<file path="src/rtl/motor_uart_pkg.sv">
// Shared constants and types for the motor-control UART link.
// Used by the command receiver and the telemetry transmitter.
package motor_uart_pkg;

    localparam logic [7:0] HDR_RPM   = 8'h92;
    localparam logic [7:0] TERM_BYTE = 8'hFF;

    localparam int CHN_WIDTH = 3;
    localparam int VAL_WIDTH = 13;
    localparam int MAX_CHN   = 4;

    localparam int A_CHN_LSB = 5;
    localparam int A_VAL_MSB = 4;
    localparam int BYTE_BITS = 8;

    localparam int SAT_MAX = 4095;
    localparam int SAT_MIN = -4096;

    typedef enum logic [2:0] {
        TX_IDLE,
        TX_HDR,
        TX_CHN_HI,
        TX_CHN_LO,
        TX_TERM
    } tx_state_e;

    function automatic logic [7:0] chn_hi_byte(
        input logic [1:0]           chn,
        input logic [VAL_WIDTH-1:0] val
    );
        return {1'b0, chn, val[VAL_WIDTH-1:BYTE_BITS]};
    endfunction

endpackage

</file>
<file path="src/rtl/uart_tx_byte.sv">
// 8N1 byte serialiser: start bit, eight data bits LSB first, stop bit.
// done pulses in the last cycle of the stop bit so a new byte can follow with no gap.
module uart_tx_byte #(
    parameter int BAUD_CLK = 234
) (
    input  logic       clk,
    input  logic       rst,
    input  logic       start,
    input  logic [7:0] data,
    output logic       tx,
    output logic       done,
    output logic       busy
);

    localparam int CW = (BAUD_CLK > 1) ? $clog2(BAUD_CLK) : 1;

    logic [CW-1:0] cnt_q, cnt_d;
    logic [3:0]    bit_q, bit_d;
    logic [7:0]    shr_q, shr_d;
    logic          tx_q, tx_d;
    logic          busy_q, busy_d;
    logic          bit_end;

    assign bit_end = busy_q && (cnt_q == CW'(BAUD_CLK - 1));
    assign done    = bit_end && (bit_q == 4'd9);
    assign tx      = tx_q;
    assign busy    = busy_q;

    // Next-state: load on start, otherwise step baud counter and bit index.
    always_comb begin
        cnt_d  = cnt_q;
        bit_d  = bit_q;
        shr_d  = shr_q;
        tx_d   = tx_q;
        busy_d = busy_q;
        if (start && (!busy_q || done)) begin
            busy_d = 1'b1;
            cnt_d  = '0;
            bit_d  = 4'd0;
            shr_d  = data;
            tx_d   = 1'b0;
        end else if (busy_q) begin
            if (bit_end) begin
                cnt_d = '0;
                if (bit_q == 4'd9) begin
                    busy_d = 1'b0;
                    tx_d   = 1'b1;
                end else begin
                    bit_d = bit_q + 4'd1;
                    if (bit_q == 4'd8) begin
                        tx_d = 1'b1;
                    end else begin
                        tx_d  = shr_q[0];
                        shr_d = {1'b0, shr_q[7:1]};
                    end
                end
            end else begin
                cnt_d = cnt_q + CW'(1);
            end
        end
    end

    // State registers; line idles high.
    always_ff @(posedge clk) begin
        if (rst) begin
            cnt_q  <= '0;
            bit_q  <= 4'd0;
            shr_q  <= 8'h00;
            tx_q   <= 1'b1;
            busy_q <= 1'b0;
        end else begin
            cnt_q  <= cnt_d;
            bit_q  <= bit_d;
            shr_q  <= shr_d;
            tx_q   <= tx_d;
            busy_q <= busy_d;
        end
    end

endmodule

</file>
<file path="src/rtl/uart_telemetry_tx.sv">
// Telemetry transmitter: holds saturated per-channel samples and, on request,
// sends header, two bytes per channel and a terminator over the UART line.
module uart_telemetry_tx
    import motor_uart_pkg::*;
#(
    parameter int         DATA_WIDTH = 16,
    parameter int         NUM_CHN    = 4,
    parameter int         CLK_FREQ   = 27_000_000,
    parameter int         BAUD_RATE  = 115200,
    parameter logic [7:0] HDR_BYTE   = HDR_RPM,
    parameter logic [7:0] TRM_BYTE   = TERM_BYTE
) (
    input  logic                  clk,
    input  logic                  rst,
    input  logic                  tr_valid_i,
    input  logic [CHN_WIDTH-1:0]  tr_chn_i,
    input  logic [DATA_WIDTH-1:0] tr_data_i,
    input  logic                  send_i,
    output logic                  busy_o,
    output logic                  uart_tx
);

    localparam int BAUD_CLK = CLK_FREQ / BAUD_RATE;

    localparam logic signed [DATA_WIDTH-1:0] LIM_HI = DATA_WIDTH'(SAT_MAX);
    localparam logic signed [DATA_WIDTH-1:0] LIM_LO = DATA_WIDTH'(SAT_MIN);

    logic [VAL_WIDTH-1:0] ch_q [MAX_CHN];
    logic [VAL_WIDTH-1:0] ch_d [MAX_CHN];
    logic [VAL_WIDTH-1:0] snap_q [MAX_CHN];
    logic [VAL_WIDTH-1:0] snap_d [MAX_CHN];

    tx_state_e            state_q, state_d;
    logic [CHN_WIDTH-1:0] chn_q, chn_d;
    logic [CHN_WIDTH-1:0] chn_nxt;
    logic [VAL_WIDTH-1:0] sat_val;
    logic signed [DATA_WIDTH-1:0] sample;

    logic       byte_start;
    logic [7:0] byte_data;
    logic       byte_done;
    logic       byte_busy;

    assign chn_nxt = chn_q + CHN_WIDTH'(1);

    // Clamp the incoming sample to the 13-bit signed wire range.
    always_comb begin
        sample = tr_data_i;
        if (sample > LIM_HI) begin
            sat_val = VAL_WIDTH'(SAT_MAX);
        end else if (sample < LIM_LO) begin
            sat_val = VAL_WIDTH'(SAT_MIN);
        end else begin
            sat_val = sample[VAL_WIDTH-1:0];
        end
    end

    // Channel bank write and snapshot with write-through of a coincident write.
    always_comb begin
        ch_d   = ch_q;
        snap_d = snap_q;
        if (tr_valid_i && (tr_chn_i < CHN_WIDTH'(NUM_CHN))) begin
            ch_d[tr_chn_i[1:0]] = sat_val;
        end
        if ((state_q == TX_IDLE) && send_i) begin
            snap_d = ch_d;
        end
    end

    // Frame sequencer: each state hands the next byte to the engine on done.
    always_comb begin
        state_d    = state_q;
        chn_d      = chn_q;
        byte_start = 1'b0;
        byte_data  = HDR_BYTE;
        unique case (state_q)
            TX_IDLE: begin
                if (send_i) begin
                    byte_start = 1'b1;
                    byte_data  = HDR_BYTE;
                    state_d    = TX_HDR;
                end
            end
            TX_HDR: begin
                if (byte_done) begin
                    byte_start = 1'b1;
                    byte_data  = chn_hi_byte(2'd0, snap_q[0]);
                    chn_d      = '0;
                    state_d    = TX_CHN_HI;
                end
            end
            TX_CHN_HI: begin
                if (byte_done) begin
                    byte_start = 1'b1;
                    byte_data  = snap_q[chn_q[1:0]][7:0];
                    state_d    = TX_CHN_LO;
                end
            end
            TX_CHN_LO: begin
                if (byte_done) begin
                    byte_start = 1'b1;
                    if (chn_q == CHN_WIDTH'(NUM_CHN - 1)) begin
                        byte_data = TRM_BYTE;
                        state_d   = TX_TERM;
                    end else begin
                        byte_data = chn_hi_byte(chn_nxt[1:0],
                                                snap_q[chn_nxt[1:0]]);
                        chn_d     = chn_nxt;
                        state_d   = TX_CHN_HI;
                    end
                end
            end
            TX_TERM: begin
                if (byte_done) begin
                    state_d = TX_IDLE;
                end
            end
            default: state_d = TX_IDLE;
        endcase
    end

    // Registers for bank, snapshot, sequencer state and channel counter.
    always_ff @(posedge clk) begin
        if (rst) begin
            for (int i = 0; i < MAX_CHN; i++) begin
                ch_q[i]   <= '0;
                snap_q[i] <= '0;
            end
            state_q <= TX_IDLE;
            chn_q   <= '0;
        end else begin
            ch_q    <= ch_d;
            snap_q  <= snap_d;
            state_q <= state_d;
            chn_q   <= chn_d;
        end
    end

    assign busy_o = (state_q != TX_IDLE) || byte_busy;

    uart_tx_byte #(
        .BAUD_CLK (BAUD_CLK)
    ) u_byte (
        .clk   (clk),
        .rst   (rst),
        .start (byte_start),
        .data  (byte_data),
        .tx    (uart_tx),
        .done  (byte_done),
        .busy  (byte_busy)
    );

endmodule

</file>
<file path="config.mk">
export PLATFORM = asap7
export DESIGN_NAME = uart_telemetry_tx
export DESIGN_NICKNAME = d
export VERILOG_FILES = /design/src/rtl/motor_uart_pkg.sv /design/src/rtl/uart_tx_byte.sv /design/src/rtl/uart_telemetry_tx.sv
export SDC_FILE = /design/constraint.sdc
export NUM_CORES = 1
export LEC_CHECK = 0
export BUFFER_PORTS_ARGS = -buffer_cell BUFx4_ASAP7_75t_R
export CAP_MARGIN = 20
export CORE_ASPECT_RATIO = 1.75
export CORE_UTILIZATION = 31
export CORNER = TC
export CTS_BUF_LIST = BUFx16f_ASAP7_75t_R
export DETAILED_ROUTE_END_ITERATION = 8
export PLACE_DENSITY = 0.57
export SYNTH_ARGS = -nofsm -noshare
export SYNTH_HDL_FRONTEND = slang
export SYNTH_SLANG_ARGS = --single-unit
export TNS_END_PERCENT = 5
</file>
<file path="constraint.sdc">
# times in ps, capacitances in fF
create_clock -name clk -period 320 [get_ports clk]
set_input_delay 48 -clock clk [delete_from_list [all_inputs] [get_ports clk]]
set_output_delay 48 -clock clk [all_outputs]
set_load 5 [all_outputs]
</file>
==> impl_metrics.json, run 1 <==
{
  "worst_slack_ps": 4.996,
  "synth_area_leaders": "DFFHQNx1 40%, NAND2x1 6.9%, AOI211x1 6.5%",
  "final_antenna_net_count": 0,
  "endpoint_kind": "flip-flop",
  "rrSetupSlack_ps": 5,
  "fin_area_sq_um": 110.6,
  "root_buffer": "BUFx16f",
  "grt_max_degree": 62,
  "drt-wirelength-per-cell_microns": 2.269,
  "fin_nets": 758,
  "required_ps": 364,
  "crit_type": "flip-flop to flip-flop",
  "crit_slowest_cell": "DFFHQNx1",
  "ff2ff_path_depth": 7,
  "fill_cells": 1424,
  "period_share": 0.9844,
  "layout_min_cycle_time_ps": 315.0,
  "slew_viol_final": 0,
  "htree_levels": 4,
  "n_antenna_cell": 0,
  "syn_nets": 733,
  "crit_path_start": "u_byte.cnt_q[5]$_SDFFE_PP0P_",
  "timing.critical_path.to": "u_byte.shr_q[7]$_SDFFE_PP0P_",
  "maxSlewHeadroom": 0.5091,
  "cts.sinks": 132,
  "dr.pass1.iters": 3,
  "skew_ps": 10.77,
  "reg2reg_to": "u_byte.shr_q[7]$_SDFFE_PP0P_",
  "reg2reg_from": "u_byte.cnt_q[5]$_SDFFE_PP0P_",
  "synth_top_area_frac": 0.3995,
  "gp_congestion": 0.5375,
  "cts_buffers": 17,
  "crit_top_cell": "OR4x1",
  "core-area_sq_um": 308.5,
  "power_leakage_nw": 100.4,
  "clockBufferDepth": 2,
  "max_freq_mhz": 3175,
  "routed_via_density": 7.020,
  "yosysWarnings": 1,
  "pre_cts_ws_ps": 2.546,
  "rsz0062_at_grt": "true",
  "final-hold-violation-count": 0,
  "drive_gt1_frac": 0.3190,
  "post_cts_resized": 0,
  "layout_commonest_cell": "DFFHQNx1",
  "netlist_instances": 710,
  "ys_seq_elements": 132,
  "place_area_sq_um": 103.2,
  "grt.overflow.total": 0,
  "initial_core_util": 0.3123,
  "setup_viol": 0,
  "grt_pass1_wl_microns": 3233,
  "route.detailed.drc": 0,
  "dr_total_vias": 6444,
  "rows": 86,
  "cap_violations": 0,
  "drt-total-wl_microns": 2083,
  "start_kind": "flip-flop",
  "power_density_mw_per_mm2": 12030,
  "cts_hold_buf": 0,
  "outcome": "finished, final reports clean",
  "synth-seq-area-share": 0.3995,
  "worstPathArrival_ps": 359,
  "die_h_microns": 25.32,
  "crit_path_max_fanout": 5,
  "clk_pin_slew_ps": 11,
  "worstHoldPathCells": 3,
  "die_w_microns": 15.33,
  "syn2layout_area_growth_pct": 14.80,
  "cts_tree": "built",
  "boundaryPins": 25,
  "peakVddDrop_uv": 4429,
  "dp_hpwl_microns": 1441,
  "synth_cell_types": 30,
  "tightest_slew_ps": 157.1,
  "port_buffers": 24,
  "hp-class": "primary input to flip-flop",
  "synth_largest_area_cell": "DFFHQNx1",
  "grt_pass1_vias": 5989,
  "max_stage_delay_ps": 61,
  "clkLatencyLatePin_ps": 63,
  "path_cells": "OR5x1 -> OR4x1 -> OR4x1 -> OA21x2 -> BUFx3 -> OAI21x1 -> AND4x1",
  "drt_iter0_drc": 79,
  "final_cell_mix": "131 x DFFHQNx1, 76 x NAND2x1, 53 x OA211x2, 50 x AND3x1, 45 x AOI21x1",
  "syn_area_sq_um": 96.35,
  "avgSynthCellArea_sq_um": 0.1357,
  "dieArea_sq_um": 388.1,
  "track_usage": 0.06789
}
-- synthesized netlist by cell type (all sizes together) --
cell type / n
AND2: 22
AND3: 53
AND4: 5
AO21: 41
AO211: 2
AO221: 4
AO32: 3
AOI21: 45
AOI211: 36
AOI22: 1
AOI221: 5
BUF: 56
DFFHQN: 132
INV: 40
NAND2: 76
NAND3: 14
NOR2: 13
OA21: 32
OA211: 53
OAI21: 11
OR2: 30
OR3: 20
OR4: 9
OR5: 3
XNOR2: 1
XOR2: 3
-- area by class of cell --
class | count | area (sq um) | area share
Timing Repair Buffer | 62 | 6.357 | 0.05747
Clock inverter | 10 | 0.6415 | 0.005800
Sequential cell | 132 | 38.51 | 0.3481
Clock buffer | 20 | 6.415 | 0.05800
Tap cell | 172 | 5.016 | 0.04535
Inverter | 40 | 1.750 | 0.01582
Multi-Input combinational cell | 482 | 51.92 | 0.4694
-- where the power goes --
group | internal [mW] | leakage [nW] | switching, mW
Combinational | 0.0567 | 60.2 | 0.0738
Sequential | 0.521 | 29.3 | 0.0126
Clock | 0.434 | 10.8 | 0.232
-- critical path, delay by kind of cell (launching register included) --
family          cells  cell delay (ps)
compound gates      2               36
flops               1               61
buf+inv             1               22
simple gates        4              177
-- cell families after synthesis --
group	count (synthesis)	synth area share
simple gates	245	0.2371
flops	132	0.3995
compound gates	233	0.2951
buf+inv	96	0.06159
xor+xnor	4	0.006659
-- flip-flops by register name (all words and copies together), names as in the netlist --
register	count
ch_q	52
chn_q	3
snap_q	52
state_q	3
u_byte.bit_q	4
u_byte.busy	1
u_byte.cnt_q	8
u_byte.shr_q	8
u_byte.tx	1
-- routing by layer --
layer  part of all wire  routed length (microns)  track usage  up-vias
M5                0.028                       58      0.02518        0
M6                    0                        0            0        0
M4                0.048                      101      0.01407       33
M1                    -                        -            -     2566
M7                    0                        0            0        -
M3                 0.56                     1167       0.1533      222
M2                 0.36                      755       0.1339     3623
-- how the worst min path moves through the flow --
stage	endpoint	from	slack (ps)
4_1_cts	ch_q[38]$_SDFF_PP0_	tr_data_i[15]	23
3_5_place_dp	snap_q[15]$_SDFFE_PP0P_	snap_q[15]$_SDFFE_PP0P_	57
5_1_grt	ch_q[38]$_SDFF_PP0_	tr_data_i[15]	28
6_report	ch_q[38]$_SDFF_PP0_	tr_data_i[15]	28
2_1_floorplan	snap_q[13]$_SDFFE_PP0P_	snap_q[13]$_SDFFE_PP0P_	55
3_3_place_gp	snap_q[20]$_SDFFE_PP0P_	snap_q[20]$_SDFFE_PP0P_	57
-- timing repair --
action,CTS,global route
endpoints found under the setup margin,6,21
pin swaps,7,3
setup buffers,2,2
gates cloned,0,0
-- through the flow --
| step | setup TNS (ps) | cells | power, mW | utilization | hold slack, ps |
|---|---|---|---|---|---|
| floorplan | 0 | 710 | 0.6491 | - | 55.14 |
| global placement | 0 | 884 | 0.6757 | 0.3346 | 57.03 |
| CTS | -20.48 | 916 | 1.339 | 0.3580 | 22.70 |
| finish | 0 | 918 | 1.330 | 0.3586 | 28.13 |
| detailed placement | 0 | 884 | 0.6757 | 0.3346 | 56.87 |
| global route | -1.095 | 918 | 1.361 | 0.3586 | 28.05 |
Note: power is estimated with default switching activity, not from simulation.
==> inputs of run 2 (changes only) <==
--- a/config.mk
+++ b/config.mk
@@ -12,7 +12,7 @@
 export CORNER = TC
 export CTS_BUF_LIST = BUFx16f_ASAP7_75t_R
 export DETAILED_ROUTE_END_ITERATION = 8
-export PLACE_DENSITY = 0.57
+export PLACE_DENSITY = 0.56
 export SYNTH_ARGS = -nofsm -noshare
 export SYNTH_HDL_FRONTEND = slang
 export SYNTH_SLANG_ARGS = --single-unit
==> constraint.sdc (replaced) <==
# times in ps, capacitances in fF
create_clock -name clk -period 390 [get_ports clk]
set_input_delay 58.5 -clock clk [delete_from_list [all_inputs] [get_ports clk]]
set_output_delay 58.5 -clock clk [all_outputs]
set_load 5 [all_outputs]
==> run 2 against run 1 <==
  * Sequential cell count is the same
  * Routed wire length up 2.9%
  * Cell count shrank 2.3%
  * Worst hold slack better by 15 ps
  * Clock-buffer cell count is the same
  * Maximum frequency decreased by 7.7%
==> impl_metrics.json, run 2 (synthesis gave the netlist of run 1 again) <==
{
  "outcome": "finished, final reports clean",
  "dp_cells": 865,
  "required_ps": 440,
  "clkLatencyLatePin_ps": 62,
  "maxSlewHeadroom": 0.5338,
  "clockBufferDepth": 2,
  "worstHoldPathCells": 3,
  "power_switching_uw": 258.7,
  "critical_path_buf_inv_count": 0,
  "crit_type": "flip-flop to flip-flop",
  "power_density_mw_per_mm2": 10030,
  "wl_m4_microns": 85,
  "hp-class": "primary input to flip-flop",
  "reg_top3": "ch_q (52), snap_q (52)",
  "combPwrFrac": 0.096,
  "htree_levels": 4,
  "min_to": "ch_q[38]$_SDFF_PP0_",
  "period_share": 0.8751,
  "gp_congestion": 0.5805,
  "cap_violations": 0,
  "reg2reg_from": "u_byte.cnt_q[5]$_SDFFE_PP0P_",
  "cts_hold_buf": 0,
  "drt-wirelength-per-cell_microns": 2.390,
  "tightest_slew_ps": 149.2,
  "dr.pass1.iters": 4,
  "min-delay-start": "tr_data_i[15]",
  "power_leakage_nw": 95.50,
  "fin_nets": 735,
  "track_usage": 0.06967,
  "drt-total-wl_microns": 2144,
  "root_buffer": "BUFx16f",
  "clk_pin_slew_ps": 11,
  "grt.overflow.total": 0,
  "dp_hpwl_microns": 1497,
  "clkPwrFrac": 0.500,
  "p_sw_frac": 0.2383,
  "fin_area_sq_um": 108.3,
  "intPower_uw": 827.1,
  "setup_viol": 0,
  "drt_iter0_drc": 138,
  "grt_pass1_wl_microns": 3289,
  "grt_pass1_vias": 5943,
  "core-area_sq_um": 308.5,
  "n_antenna_cell": 0,
  "grt_max_degree": 57,
  "max_freq_mhz": 2930,
  "boundaryPins": 25,
  "cts.sinks": 132,
  "path_cells": "OR5x1 -> OR4x1 -> OR4x1 -> OA211x2 -> OA211x2",
  "reg2reg_to": "u_byte.bit_q[0]$_SDFFE_PP0P_",
  "fin_cells": 897,
  "max_stage_delay_ps": 64,
  "dr.max_layer_used": "M7",
  "cts_setup_buffers": 0,
  "routed_via_density": 7.110,
  "final_cell_mix": "131 x DFFHQNx1, 76 x NAND2x1, 53 x OA211x2, 50 x AND3x1, 45 x AOI21x1",
  "drive_gt1_frac": 0.2952,
  "final-hold-violation-count": 0,
  "critPathTopFamily": "simple AND/OR/NAND/NOR gates",
  "crit_path_max_fanout": 10,
  "dr_total_vias": 6378,
  "rows": 86,
  "final_antenna_net_count": 0,
  "slew_viol_final": 0,
  "endpoint_kind": "flip-flop",
  "ff2ff_path_depth": 5,
  "initial_core_util": 0.3123,
  "finalSetupTns_ps": 0,
  "cts_buffers": 17,
  "port_buffers": 24,
  "place_area_sq_um": 101.2,
  "rsz0062_at_grt": "false",
  "post_cts_resized": 0,
  "rrSetupSlack_ps": 49,
  "start_kind": "flip-flop",
  "route.detailed.drc": 0,
  "syn2layout_area_growth_pct": 12.39,
  "worstPathArrival_ps": 391,
  "peakVddDrop_uv": 3330,
  "skew_ps": 7.798,
  "crit_slowest_cell": "DFFHQNx1",
  "die_h_microns": 25.32,
  "layout_commonest_cell": "DFFHQNx1",
  "die_w_microns": 15.33,
  "drt-m2-wl_microns": 786,
  "pwr-share-seq": 0.404,
  "wl_m3_microns": 1190,
  "dieArea_sq_um": 388.1,
  "layout_min_cycle_time_ps": 341.3,
  "cts_tree": "built"
}
[run 2: cell count changes in the layout (fill, tap and decap cells not counted)]
cell and delta:
BUFx10 -1, BUFx3 -18, BUFx6f -4, INVx1 +3
INVx2 -1, INVx3 +1, INVx5 -1
[run 2: worst max-delay path by stage]
stage,start,slack (ps),endpoint,cells past startpoint
6_report,u_byte.cnt_q[5]$_SDFFE_PP0P_,49,u_byte.bit_q[0]$_SDFFE_PP0P_,5
5_1_grt,u_byte.cnt_q[5]$_SDFFE_PP0P_,41,u_byte.cnt_q[6]$_SDFFE_PP0P_,6
4_1_cts,u_byte.cnt_q[5]$_SDFFE_PP0P_,49,u_byte.bit_q[0]$_SDFFE_PP0P_,5
3_5_place_dp,u_byte.cnt_q[5]$_SDFFE_PP0P_,53,u_byte.cnt_q[1]$_SDFFE_PP0P_,6
3_3_place_gp,u_byte.cnt_q[5]$_SDFFE_PP0P_,55,u_byte.cnt_q[1]$_SDFFE_PP0P_,6
2_1_floorplan,u_byte.cnt_q[3]$_SDFFE_PP0P_,65,state_q[0]$_SDFFE_PP0P_,7
[run 2: metrics by stage]
| step | utilization | worst slack, ps | hold WS (ps) | power, mW |
|---|---|---|---|---|
| after floorplan | - | 65.09 | 55.14 | 0.5326 |
| after global placement | 0.3280 | 54.91 | 57.73 | 0.5527 |
| after detailed placement | 0.3280 | 52.68 | 57.44 | 0.5525 |
| after CTS | 0.3511 | 48.58 | 36.47 | 1.093 |
| after global routing | 0.3511 | 40.76 | 41.39 | 1.111 |
| final | 0.3511 | 48.71 | 42.64 | 1.086 |
[run 2: layout make-up]
cell class | count | area (sq um)
Sequential cell | 132 | 38.51
Clock inverter | 12 | 0.6853
Tap cell | 172 | 5.016
Clock buffer | 20 | 6.415
Inverter | 40 | 1.750
Fill cell | 1461 | 200.2
Timing Repair Buffer | 39 | 3.995
Multi-Input combinational cell | 482 | 51.92
[run 2: metal layers]
metal  vias up  GRT usage
M1        2522          -
M2        3618     0.1346
M3         194     0.1555
M4          36    0.01779
M5           4    0.02414
M6           4          0
M7           -   0.005168
[run 2: power by group through the flow]
stage | sequential, mW | combinational [mW] | clock (mW)
finish | 0.438 | 0.104 | 0.543
global route | 0.439 | 0.110 | 0.562
CTS | 0.439 | 0.105 | 0.549
detailed placement | 0.448 | 0.105 | 0
global placement | 0.448 | 0.105 | 0
floorplan | 0.446 | 0.0866 | 0
[run 2: worst reg2reg max path, stage by stage, from the launching register on]
cell and delay (ps):
DFFHQNx1 64, OR5x1 61, OR4x1 55, OR4x1 52, OA211x2 56, OA211x2 44
==> inputs of run 3 (changes only) <==
--- a/config.mk
+++ b/config.mk
@@ -8,11 +8,11 @@
 export BUFFER_PORTS_ARGS = -buffer_cell BUFx4_ASAP7_75t_R
 export CAP_MARGIN = 20
 export CORE_ASPECT_RATIO = 1.75
-export CORE_UTILIZATION = 31
+export CORE_UTILIZATION = 50
 export CORNER = TC
 export CTS_BUF_LIST = BUFx16f_ASAP7_75t_R
 export DETAILED_ROUTE_END_ITERATION = 8
-export PLACE_DENSITY = 0.56
+export PLACE_DENSITY = 0.71
 export SYNTH_ARGS = -nofsm -noshare
 export SYNTH_HDL_FRONTEND = slang
 export SYNTH_SLANG_ARGS = --single-unit
==> run 3 against run 2 <==
  * Clock power down 3%
  * Combinational power about the same
  * Critical path depth up 1
  * Worst hold slack worse by 1.7 ps
  * First-iteration DRC count down 4.3%
  * Clock-buffer cell count down 1
  * Via count up 3.7%
==> impl_metrics.json, run 3 (synthesis gave the netlist of run 1 again) <==
{
  "outcome": "finished, final reports clean",
  "grt.overflow.total": 0,
  "pre_cts_ws_ps": 52.09,
  "layout_min_cycle_time_ps": 343.3,
  "worst_slack_ps": 46.70,
  "port_buffers": 24,
  "p_sw_frac": 0.2416,
  "rows": 67,
  "power_mw": 1.070,
  "cts_tree": "built",
  "seqCellArea_sq_um": 38.51,
  "finalSetupTns_ps": 0,
  "gp_congestion": 0.5576,
  "cts_hold_buf": 0,
  "clk_pin_slew_ps": 13,
  "combPwrFrac": 0.097,
  "routed_via_density": 7.687,
  "die_w_microns": 12.49,
  "dr_total_vias": 6611,
  "dieArea_sq_um": 254.4,
  "max_freq_mhz": 2913,
  "cts_buffers": 17,
  "drt_iter0_drc": 132,
  "final-hold-violation-count": 0,
  "tightest_slew_ps": 174.1,
  "crit_top_cell": "OR4x1",
  "maxSlewHeadroom": 0.4558,
  "final_cell_mix": "131 x DFFHQNx1, 76 x NAND2x1, 53 x OA211x2, 50 x AND3x1, 45 x AOI21x1",
  "boundaryPins": 25,
  "fin_nets": 738,
  "clkLatencyLatePin_ps": 62,
  "n_antenna_cell": 0,
  "track_usage": 0.09758,
  "period_share": 0.8803,
  "m3_usage": 0.2254,
  "pwr-share-seq": 0.409,
  "clockBufferDepth": 2,
  "clkPwrFrac": 0.494,
  "critPathTopFamily": "simple AND/OR/NAND/NOR gates",
  "power_density_mw_per_mm2": 9974,
  "cts.sinks": 132,
  "drive_gt1_frac": 0.2975,
  "initial_core_util": 0.5110,
  "path_cells": "OR5x1 -> OR4x1 -> OR4x1 -> OA211x2 -> AND2x2 -> AND3x2",
  "max_stage_delay_ps": 68,
  "grt_pass1_wl_microns": 3103,
  "required_ps": 441,
  "peakVddDrop_uv": 5257,
  "drt-wirelength-per-cell_microns": 2.284,
  "intPower_uw": 811.3,
  "htree_levels": 4,
  "reg_top3": "ch_q (52), snap_q (52)",
  "crit_slowest_cell": "DFFHQNx1",
  "cts_setup_buffers": 0,
  "syn2layout_area_growth_pct": 11.33,
  "m4_usage": 0.02069,
  "root_buffer": "BUFx16f",
  "grt_max_degree": 47,
  "layout_commonest_cell": "DFFHQNx1",
  "busiest_layer": "M3",
  "core-area_sq_um": 188.5,
  "crit_path_max_fanout": 10,
  "setup_viol": 0,
  "critical_path_buf_inv_count": 0,
  "grt_pass1_vias": 6165,
  "power_leakage_nw": 95.87,
  "use_m2": 0.1960,
  "route.detailed.drc": 0,
  "dr.pass1.iters": 4,
  "hp-class": "primary input to flip-flop",
  "die_h_microns": 20.36,
  "endpoint_kind": "flip-flop",
  "start_kind": "flip-flop",
  "multiInputGateArea_sq_um": 51.92,
  "final_antenna_net_count": 0,
  "post_cts_resized": 0,
  "rsz0062_at_grt": "false",
  "slew_viol_final": 0,
  "fill_cells": 940,
  "worstPathArrival_ps": 395,
  "skew_ps": 6.871,
  "cap_violations": 0,
  "crit_type": "flip-flop to flip-flop",
  "power_switching_uw": 258.5,
  "dp_hpwl_microns": 1350,
  "drt-total-wl_microns": 1964
}
## run 3: cell type report
type	instances	share of cell area
Multi-Input combinational cell	482	0.4840
Sequential cell	132	0.3590
Clock buffer	19	0.05682
Timing Repair Buffer	42	0.04078
Tap cell	134	0.03643
Inverter	40	0.01631
Clock inverter	11	0.006660
## run 3: worst paths after layout
path | from | cells past startpoint | to | slack, ps
max reg2reg | u_byte.cnt_q[3]$_SDFFE_PP0P_ | 6 | u_byte.cnt_q[5]$_SDFFE_PP0P_ | 47
min reg2reg | snap_q[16]$_SDFFE_PP0P_ | 1 | snap_q[16]$_SDFFE_PP0P_ | 57
min | tr_data_i[15] | 3 | ch_q[38]$_SDFF_PP0_ | 41
max | u_byte.cnt_q[3]$_SDFFE_PP0P_ | 6 | u_byte.cnt_q[5]$_SDFFE_PP0P_ | 47
## run 3: metrics by stage
step	cells	hold slack [ps]	instance area, sq um	utilization
after CTS	860	39.25	107.3	0.5689
after detailed placement	830	56.56	100.5	0.5328
after floorplan	710	55.14	96.34	-
after global placement	830	56.90	100.5	0.5328
final	860	40.91	107.3	0.5689
after global routing	860	40.70	107.3	0.5689
## run 3: metal layers
| metal | wire length, microns | vias to the layer above |
|---|---|---|
| M2 | 684 | 3751 |
| M1 | - | 2526 |
| M5 | 40 | 0 |
| M4 | 108 | 43 |
| M6 | 0 | 0 |
| M3 | 1131 | 291 |
| M7 | 0 | - |
## run 3: worst reg2reg max path, delay by kind of cell (launching register included)
kind,cells,stage delay (ps)
AND/OR/NAND/NOR,5,213
AO/OA/AOI/OAI,1,55
flip-flops,1,68
## run 3: power groups by stage
stage	Combinational, mW	Sequential (mW)	Clock [mW]
2_1_floorplan	0.0866	0.446	0
3_3_place_gp	0.102	0.448	0
3_5_place_dp	0.103	0.448	0
4_1_cts	0.104	0.438	0.529
5_1_grt	0.108	0.438	0.543
6_report	0.104	0.438	0.528
